==> src/rtl/filt_out_fifo.sv <==
// Output buffer behind the FIR filter: captures push strobes into a circular FIFO
// and presents them on a valid/ready port, with sticky drop flagging when full.
module filt_out_fifo #(
    parameter int DATA_W = 16,
    parameter int DEPTH  = 8,
    parameter int ADDR_W = $clog2(DEPTH)
) (
    input  logic              clk,
    input  logic              rst,
    input  logic              push,
    input  logic [DATA_W-1:0] din,
    output logic              m_valid,
    input  logic              m_ready,
    output logic [DATA_W-1:0] m_data,
    output logic [ADDR_W:0]   level,
    output logic              overflow,
    input  logic              clr_ovf
);

    localparam logic [ADDR_W:0] PTR_ONE = {{ADDR_W{1'b0}}, 1'b1};

    logic [DATA_W-1:0] mem [DEPTH];
    logic [ADDR_W:0]   wr_ptr_q, wr_ptr_d;
    logic [ADDR_W:0]   rd_ptr_q, rd_ptr_d;
    logic [DATA_W-1:0] m_data_q, m_data_d;
    logic              ovf_q, ovf_d;
    logic              empty, full, pop, write_en, drop;

    assign empty = (wr_ptr_q == rd_ptr_q);
    assign full  = (wr_ptr_q[ADDR_W-1:0] == rd_ptr_q[ADDR_W-1:0]) &&
                   (wr_ptr_q[ADDR_W] != rd_ptr_q[ADDR_W]);

    always_comb begin
        pop      = ~empty & m_ready;
        write_en = push & (~full | pop);
        drop     = push & full & ~pop;
        wr_ptr_d = write_en ? wr_ptr_q + PTR_ONE : wr_ptr_q;
        rd_ptr_d = pop      ? rd_ptr_q + PTR_ONE : rd_ptr_q;
        // m_data is registered: preload the word the next read pointer will address,
        // bypassing the array when that slot is being written on this same edge.
        if (write_en && (wr_ptr_q[ADDR_W-1:0] == rd_ptr_d[ADDR_W-1:0])) begin
            m_data_d = din;
        end else begin
            m_data_d = mem[rd_ptr_d[ADDR_W-1:0]];
        end
        if (drop) begin
            ovf_d = 1'b1;
        end else if (clr_ovf) begin
            ovf_d = 1'b0;
        end else begin
            ovf_d = ovf_q;
        end
    end

    always_ff @(posedge clk or negedge rst) begin
        if (!rst) begin
            wr_ptr_q <= '0;
            rd_ptr_q <= '0;
            m_data_q <= '0;
            ovf_q    <= 1'b0;
        end else begin
            wr_ptr_q <= wr_ptr_d;
            rd_ptr_q <= rd_ptr_d;
            m_data_q <= m_data_d;
            ovf_q    <= ovf_d;
        end
    end

    // Storage is deliberately left out of reset.
    always_ff @(posedge clk) begin
        if (write_en) begin
            mem[wr_ptr_q[ADDR_W-1:0]] <= din;
        end
    end

    assign m_valid  = ~empty;
    assign m_data   = m_data_q;
    assign level    = wr_ptr_q - rd_ptr_q;
    assign overflow = ovf_q;

endmodule

==> config.mk <==
export PLATFORM = asap7
export DESIGN_NAME = filt_out_fifo
export DESIGN_NICKNAME = d
export VERILOG_FILES = /design/src/rtl/filt_out_fifo.sv
export SDC_FILE = /design/constraint.sdc
export NUM_CORES = 1
export LEC_CHECK = 0
export BUFFER_PORTS_ARGS = -buffer_cell BUFx3_ASAP7_75t_R
export CAP_MARGIN = 20
export CORE_MARGIN = 1.2
export CORE_UTILIZATION = 45
export CORNER = TC
export CTS_BUF_LIST = BUFx16f_ASAP7_75t_R
export CTS_CLUSTER_SIZE = 20
export DETAILED_ROUTE_END_ITERATION = 10
export MAX_ROUTING_LAYER = M5
export PLACE_DENSITY = 0.65
export SLEW_MARGIN = 15
export SYNTH_ARGS = -nofsm -noshare
export SYNTH_HDL_FRONTEND = slang
export SYNTH_SLANG_ARGS = --single-unit
==> constraint.sdc <==
# times in ps, capacitances in fF
create_clock -name clk -period 440 [get_ports clk]
set_clock_uncertainty 20 [all_clocks]
set_input_delay 88 -clock clk [delete_from_list [all_inputs] [get_ports clk]]
set_output_delay 88 -clock clk [all_outputs]
set_load 0.5 [all_outputs]
==> impl_metrics.ini, run 1 <==
[synth]
ys_types = 42
synth_ff_type = DFFHQNx1
synth_area_um2 = 131
synthXorXnorAreaFrac_pct = 1.63
synthArstFlopShare_pct = 16.3
synth_warnings = 1
syn_avg_cell_area_um2 = 0.130
synthSimpleGateAreaFrac_pct = 15.3
ys_seq_area_share_pct = 35.9
synthAdderAreaFrac_pct = 0.313
synth_comb_area_leader = compound AO/OA/AOI/OAI gates
synth-seq-cells = 153
synth_compound_area_share_pct = 36.4
synthCells = 1007

[floorplan]
row_count = 62
ios = 43
die_y_um = 19.4
die_w_um = 19.4
initial_core_util_pct = 46.0
core-area_um2 = 284
die_area_um2 = 378

[finish]
n_antenna_cell = 0
fin_nets = 1061
area_growth_pct = 9.46
layout-drive-gt1-share_pct = 35.6

[timing]
rsz0062_at_grt = no
slew_violations = 0
worst_slew_pin_slew_ps = 210
period_share_pct = 95.8
hold_viol = 0
fmax_mhz = 2370
finalSetupViolCount = 0
post-route-min-period_ps = 422
max_slew_margin_pct = 34.3
finalSetupTns_ps = 0

[worst_setup_path]
arrival_ps = 314
critPathMaxFanout = 6
path_class = register to primary output
crit_path_start = rd_ptr_q[0]
r2r_start = rd_ptr_q[0]
critPathLaunchType = register
cp.required_ps = 332
end_kind = primary output

[global_route]
m4_usage_pct = 2.18
grtUsagem3_pct = 16.0
grt_pass1_vias = 7860
grt_pass1_wl_mm = 4.47
top_usage_layer = M2
m2_usage_pct = 25.7
grt_max_degree = 106
gr-usage-all-layers_pct = 12.1
overflow = 0

[clocking]
cts_made_buffers = 17
clock_latency_ps = 62
path_clk_slew_ps = 12
cts_max_level = 4
cts_hold_buffers = 0
cts.sinks = 153
root_buffer = BUFx16f
clock_path_buffers = 2
cts_tree = done

[route]
vias = 9297
final_antenna_net_count = 0
wl_per_cell_um = 2.51
dr.pass1.iters = 4
remaining_drc_errors = 0
vias_per_cell = 7.92
drt-initial-drc-count = 278
routed_wl_mm = 2.95

[pwr]
power_density_mw_per_mm2 = 20200
leakagePower_nw = 120
finalPower_mw = 2.89
peakVddDrop_mv = 5.73

[placed_design]
hpwl_mm = 1.97
port_buffers = 42
place.gp.congestion = 0.623

[run]
drv_cap = 0

[outcome]
status = complete, no violations

[hold_path]
worstHoldPathType = input port to async pin
[worst paths after layout]
path	slack, ps	cells after the start	end
max	18	6	level[3]
min	14	1	rd_ptr_q[3]
max reg2reg	22	7	m_data[7]
min reg2reg	37	1	overflow
max in group asynchronous	355	1	m_data[12]
min in group clk	15	2	overflow
[layout make-up]
class,instances,area [um2]
fill,1455,141
timing repair buffer,80,8.05
sequential,153,46.8
tap,124,3.62
clock inverter,10,0.700
multi-input combinational,628,70.0
inverter,133,5.89
tie,25,1.09
clock buffer,21,6.74
[layer usage]
metal	routed length, um	vias up
M6	0	0
M1	-	3524
M5	44	0
M2	1380	5172
M7	0	-
M3	1260	559
M4	263	42
[power by group]
| group | switching (mW) | internal [mW] |
|---|---|---|
| logic | 0.734 | 0.737 |
| registers | 0.131 | 0.769 |
| clock network | 0.190 | 0.333 |
[registers in the layout, indices dropped and copies added (netlist names)]
signal	cells
wr_ptr_q	4
overflow	1
mem	128
m_data	16
rd_ptr_q	4
[logic make-up after synthesis]
| kind of cell | Yosys count |
|---|---|
| xor gates and xnor gates | 13 |
| other | 1 |
| DFF | 153 |
| adders and majority gates | 2 |
| AOI/OAI and AO/OA | 391 |
| buffers and inverters | 225 |
| and+or+nand+nor | 222 |
[per-stage QoR]
stage               instance area (um2)  setup slack [ps]  instances  hold WS, ps  utilization, %
finish                              143              18.3       1174         14.5            50.3
global placement                    135              37.1       1143         36.1            47.7
floorplan                           132              34.9       1031         34.7               -
global route                        143              10.0       1174         13.0            50.3
detailed placement                  135              33.8       1143         37.0            47.7
CTS                                 143             0.391       1174         12.3            50.3
[worst max-delay path: stages (launching register included)]
cell and delay (ps):
DFFASRHQNx1 72, INVx1 39, AND2x2 30, FAx1 22
FAx1 30, XNOR2x2 42, BUFx3 17
[placed cells by master, fill, tap and decap left out, types with 5 or more instances in the layout]
cell and n:
AND2x2 11, AND4x1 15, AO211x2 5, AO21x1 86, AO31x2 16, AOI22x1 28
BUFx16f 21, BUFx3 63, BUFx6f 16, DFFASRHQNx1 25, DFFHQNx1 128, INVx1 130
INVx2 8, NAND2x1 81, NOR2x1 83, OA211x2 117, OA21x2 47, OA22x2 43
OAI21x1 31, OAI22x1 7, OR3x1 17, OR4x2 5, TIEHIx1 25, XNOR2x2 6
[timing repair]
action | 4_1_cts | 5_1_grt
gates resized for setup | 0 | 1
setup endpoints to repair | 0 | 2
setup buffers | 0 | 0
[Yosys cell counts (all sizes together), types with 11 or more instances]
cell | n | area share [%]
INV | 133 | 4.5
DFFHQN | 128 | 29
OA211 | 117 | 10
BUF | 92 | 6.0
AO21 | 86 | 5.8
NOR2 | 83 | 5.6
NAND2 | 82 | 5.5
OA21 | 47 | 3.7
OA22 | 43 | 4.8
OAI21 | 31 | 2.8
AOI22 | 28 | 3.1
DFFASRHQN | 25 | 7.3
OR3 | 19 | 1.3
AO31 | 16 | 2.9
AND4 | 15 | 1.2
AND2 | 11 | 0.74
No activity file was read; power rests on OpenSTA's default activity.
==> run 2, diff against run 1 <==
Settings changed: REMOVE_ABC_BUFFERS from default to 1.
Clock period 440 ps to 502 ps, I/O delays scaled along.
==> run 2 against run 1 <==
Flip-flop and latch count unchanged. Register-to-register slack improved by 29 ps. Worst setup slack improved by 33 ps. Design area decreased by 0.73%.
==> impl_metrics.ini, run 2 (synthesized netlist as in run 1, its figures left out) <==
[route]
remaining_drc_errors = 0
routed_wl_mm = 2.87
wl_per_cell_um = 2.45
drt-initial-drc-count = 272
vias = 9169
final_antenna_net_count = 0
dr.pass1.iters = 4
vias_per_cell = 7.84

[timing]
worst_slew_pin_slew_ps = 213
post-route-min-period_ps = 451
slew_violations = 0
fmax_mhz = 2220
hold_viol = 0
rsz0062_at_grt = no
period_share_pct = 89.8
max_slew_margin_pct = 33.4
finalSetupViolCount = 0

[finish]
layout_common_cells = INVx1 (130), DFFHQNx1 (128), OA211x2 (117)
n_antenna_cell = 0
area_growth_pct = 8.66
nFillCells = 1449
fin_util_pct = 50.0
fin_nets = 1055
largest_reg_flops = 128
final_cells = 1169
mostFrequentLayoutCell = INVx1
layout-drive-gt1-share_pct = 35.3

[global_route]
grt_pass1_wl_mm = 4.40
grt_max_degree = 106
top_usage_layer = M2
m4_usage_pct = 1.72
m2_usage_pct = 22.8
overflow = 0
grt_pass1_vias = 8197
grtUsagem3_pct = 18.0
gr-usage-all-layers_pct = 11.9

[worst_setup_path]
crit_family = simple AND/OR/NAND/NOR gates
crit_buf_inv = 2
end_kind = register
cpMaxStageDelayCell = DFFASRHQNx1
path_cells = XNOR2x1, AND4x1, BUFx6f, OR5x1, BUFx3, OA22x2, OA211x2, AOI22x1
path_class = register to register
critPathLaunchType = register
cp.required_ps = 516
critPathMaxFanout = 65
cp_slowest_stage_delay_ps = 89
arrival_ps = 465

[clocking]
cts.sinks = 153
cts_max_level = 4
clock_path_buffers = 2
cts_setup_buffers = 0
clock_latency_ps = 62
cts_hold_buffers = 0
cts_tree = done
path_clk_slew_ps = 14
root_buffer = BUFx16f
cts_made_buffers = 17
cts-resized-gates = 0

[floorplan]
ios = 43
die_w_um = 19.4
initial_core_util_pct = 46.0
die_y_um = 19.4
row_count = 62
core-area_um2 = 284
die_area_um2 = 378

[outcome]
status = complete, no violations

[pwr]
switching_power_uw = 920
p_int_mw = 1.60
peakVddDrop_mv = 6.53
clkPwrFrac_pct = 18.2
swShare_pct = 36.6
power_density_mw_per_mm2 = 17700
finalPower_mw = 2.52
leakagePower_nw = 118
combinationalPowerShare_pct = 50.5
pwr-share-seq_pct = 31.3

[placed_design]
port_buffers = 42
place.gp.congestion = 0.584
hpwl_mm = 1.72
dpl.cell_count = 1137

[hold_path]
worstHoldPathType = input port to register

[run]
drv_cap = 0
==> run 2: cell types whose count changed in the layout (fill, tap and decap cells not counted) <==
cell     before  now
BUFx10        1    0
BUFx6f       16    9
INVx2         8    6
BUFx3        63   65
BUFx16f      21   20
INVx5         1    3
INVx6         1    3
==> run 2: cell type report <==
type	instances	area (um2)	area share, %
multi-input cells	628	70.0	49.3
flip-flops and latches	153	46.8	33.0
repair buffers	74	7.00	4.93
clock buffers	20	6.42	4.52
inverters	133	5.88	4.14
well taps	124	3.62	2.55
tie cells	25	1.09	0.771
clock inverters	12	1.04	0.730
==> run 2: power groups by stage <==
stage	combinational, mW	sequential [mW]	clock [mW]
after floorplan	1.00	0.825	0
after global placement	1.26	0.798	0
after detailed placement	1.27	0.798	0
after CTS	1.27	0.789	0.460
after global routing	1.33	0.799	0.470
final	1.27	0.787	0.457
==> run 2: per-layer routing <==
layer / part of all wire, % / up-vias / wire length [um]
M1: - / 3511 / -
M2: 43 / 5150 / 1230
M3: 48 / 465 / 1380
M4: 7.6 / 43 / 219
M5: 1.5 / 0 / 44
M6: 0 / 0 / 0
M7: 0 / - / 0
==> run 2: path summary, 6_finish.rpt <==
kind	from	endpoint	slack, ps	depth (start not counted)
max	wr_ptr_q[0]	m_data[9]	51	8
min	clr_ovf	overflow	25	2
max reg2reg	wr_ptr_q[0]	m_data[9]	51	8
min reg2reg	overflow	overflow	38	1
max in group asynchronous	rst	m_data[5]	404	1
min in group asynchronous	rst	m_data[15]	28	1
==> run 2: worst register-to-register path, delay by kind of cell (launching register included) <==
kind | cells | stage delay [ps]
and+or+nand+nor | 2 | 108
buffers and inverters | 2 | 82
AOI/OAI and AO/OA | 3 | 83
xor gates and xnor gates | 1 | 43
DFF | 1 | 89
==> run 2: per-stage QoR <==
stage / setup slack [ps] / TNS (ps) / hold slack [ps] / area [um2]
after floorplan: -543 / -35374 / 34.7 / 124
after global placement: 64.2 / 0 / 37.3 / 134
after detailed placement: 58.7 / 0 / 38.7 / 134
after CTS: 56.7 / 0 / 25.1 / 142
after global routing: 41.7 / 0 / 23.5 / 142
final: 51.0 / 0 / 24.8 / 142
==> run 3, diff against run 2 <==
Settings changed: ABC_AREA from default to 1, PLACE_DENSITY 0.65 to 0.66.
==> run 3 against run 2 <==
Synthesized area shrank 13%. Combinational power is essentially flat. Global-route usage shrank 2.0 points. Wire length shrank 29%. Flip-flop and latch count is the same. Critical path type is now register to primary output. Core utilization grew 0.91 points. Final cell count shrank 9.1%. Critical path depth shrank 2. Power grew 1.8%.
==> impl_metrics.ini, run 3 <==
[outcome]
status = complete, no violations

[finish]
ff_latch_area_um2 = 46.8
layout-drive-gt1-share_pct = 20.1
multiInputGateArea_um2 = 57.0
largest_reg_flops = 128
area_growth_pct = 11.0
n_antenna_cell = 0
mostFrequentLayoutCell = NOR2x1
fin_util_pct = 50.9
fin_nets = 957
layout_common_cells = NOR2x1 (136), AO21x1 (128), DFFHQNx1 (128)
nFillCells = 1314

[timing]
max_slew_margin_pct = 44.7
worst_slew_pin_slew_ps = 177
fin_ws_ps = 55.4
whs_ps = 29.8
period_share_pct = 89.0
fmax_mhz = 2240
finalSetupTns_ps = 0
slew_violations = 0
rsz0062_at_grt = no
post-route-min-period_ps = 447
hold_viol = 0
finalSetupViolCount = 0

[synth]
yosysTopAreaCell = DFFHQNx1
synth_ff_type = DFFHQNx1
synth_area_leaders = DFFHQNx1 (33%), NOR2x1 (10%), OAI21x1 (10%), AO21x1 (9.9%), DFFASRHQNx1 (8.3%)
synth_compound_area_share_pct = 25.2
synthAdderAreaFrac_pct = 0.359
ys_seq_area_share_pct = 41.2
synthCells = 892
synthXorXnorAreaFrac_pct = 2.40
ys_types = 28
synthSimpleGateAreaFrac_pct = 22.3
synth_comb_area_leader = compound AO/OA/AOI/OAI gates
synth_warnings = 1
yosys-top-cells-count = NOR2x1 (136), AO21x1 (128), DFFHQNx1 (128), INVx1 (110), OAI21x1 (99)
synth_area_um2 = 114
synth.most_common_cell = NOR2x1
yosysTopAreaCellShare_pct = 32.9
synth-seq-cells = 153
synthArstFlopShare_pct = 16.3
syn_avg_cell_area_um2 = 0.127

[worst_setup_path]
path_class = register to primary output
critPathLaunchType = register
cp.required_ps = 382
reg2reg_depth = 9
critPathMaxFanout = 8
arrival_ps = 326
end_kind = primary output

[global_route]
overflow = 0
gr-usage-all-layers_pct = 9.86
grt_pass1_vias = 6335
grt_max_degree = 66
grt_pass1_wl_mm = 3.26

[clocking]
cts.sinks = 153
cts-resized-gates = 0
clock_path_buffers = 2
root_buffer = BUFx16f
path_clk_slew_ps = 12
cts_setup_buffers = 0
cts_tree = done
cts_max_level = 4
clock_latency_ps = 62
cts_hold_buffers = 0
cts_made_buffers = 17

[route]
routed_wl_mm = 2.04
drt-initial-drc-count = 125
remaining_drc_errors = 0
vias = 7001
wl_per_cell_um = 1.92
vias_per_cell = 6.59
final_antenna_net_count = 0
dr.pass1.iters = 3

[placed_design]
port_buffers = 42
place_ws_ps = 83.9
place.gp.congestion = 0.536
hpwl_mm = 1.20

[floorplan]
row_count = 58
ios = 43
die_area_um2 = 334
initial_core_util_pct = 45.9
core-area_um2 = 248
die_w_um = 18.3
die_y_um = 18.3

[pwr]
leakagePower_nw = 99.6
peakVddDrop_mv = 17.3
finalPower_mw = 2.56
power_density_mw_per_mm2 = 20300

[run]
drv_cap = 0

[hold_path]
worstHoldPathType = input port to async pin
[run 3: cells by family (layout without fill, tap and decap cells)]
| kind of cell | count (synthesis) | in the layout |
|---|---|---|
| simple gates | 272 | 272 |
| other cells | 1 | 25 |
| flops | 153 | 153 |
| compound gates | 279 | 279 |
| xor+xnor | 17 | 17 |
| buf+inv | 168 | 199 |
| fa+ha+maj | 2 | 2 |
[run 3: final timing paths]
check / startpoint / to / slack, ps
worst min register to register: mem[6][5] / mem[6][5] / 45
min in group clk: clr_ovf / overflow / 44
worst max register to register: wr_ptr_q[1] / m_data[7] / 79
worst max-delay path: wr_ptr_q[0] / level[3] / 55
worst min-delay path: rst / rd_ptr_q[3] / 30
max in group asynchronous: rst / m_data[7] / 402
[run 3: final cells by class]
| type | instances | area share, % |
|---|---|---|
| inverters | 111 | 3.89 |
| clock buffers | 21 | 5.34 |
| well taps | 116 | 2.68 |
| clock inverters | 11 | 0.590 |
| tie cells | 25 | 0.867 |
| flip-flops and latches | 153 | 37.1 |
| multi-input cells | 570 | 45.2 |
| repair buffers | 56 | 4.26 |
[run 3: routing by layer]
| layer | wire [um] | GRT usage [%] | vias up |
|---|---|---|---|
| M1 | - | - | 2883 |
| M2 | 894 | 18.0 | 3854 |
| M3 | 999 | 15.2 | 226 |
| M4 | 106 | 1.84 | 38 |
| M5 | 35 | 1.72 | 0 |
| M6 | 0 | - | 0 |
| M7 | 0 | - | - |
[run 3: worst max-delay path: stages, from the launching register on]
cell,delay [ps]
DFFASRHQNx1,88
INVx1,36
NOR2x1,21
FAx1,34
FAx1,30
XOR2x2,41
BUFx3,16
[run 3: power by group]
group          switching, mW  leakage, nW  internal (mW)
sequential             0.117         33.9          0.705
clock                  0.163         11.5          0.292
combinational          0.698         54.3          0.588
total                  0.977         99.6           1.58
[run 3: through the flow]
step	std cells	area [um2]
4_1_cts	1063	126
3_5_place_dp	1031	119
2_1_floorplan	859	110
3_3_place_gp	1031	119
6_report	1063	126
5_1_grt	1063	126
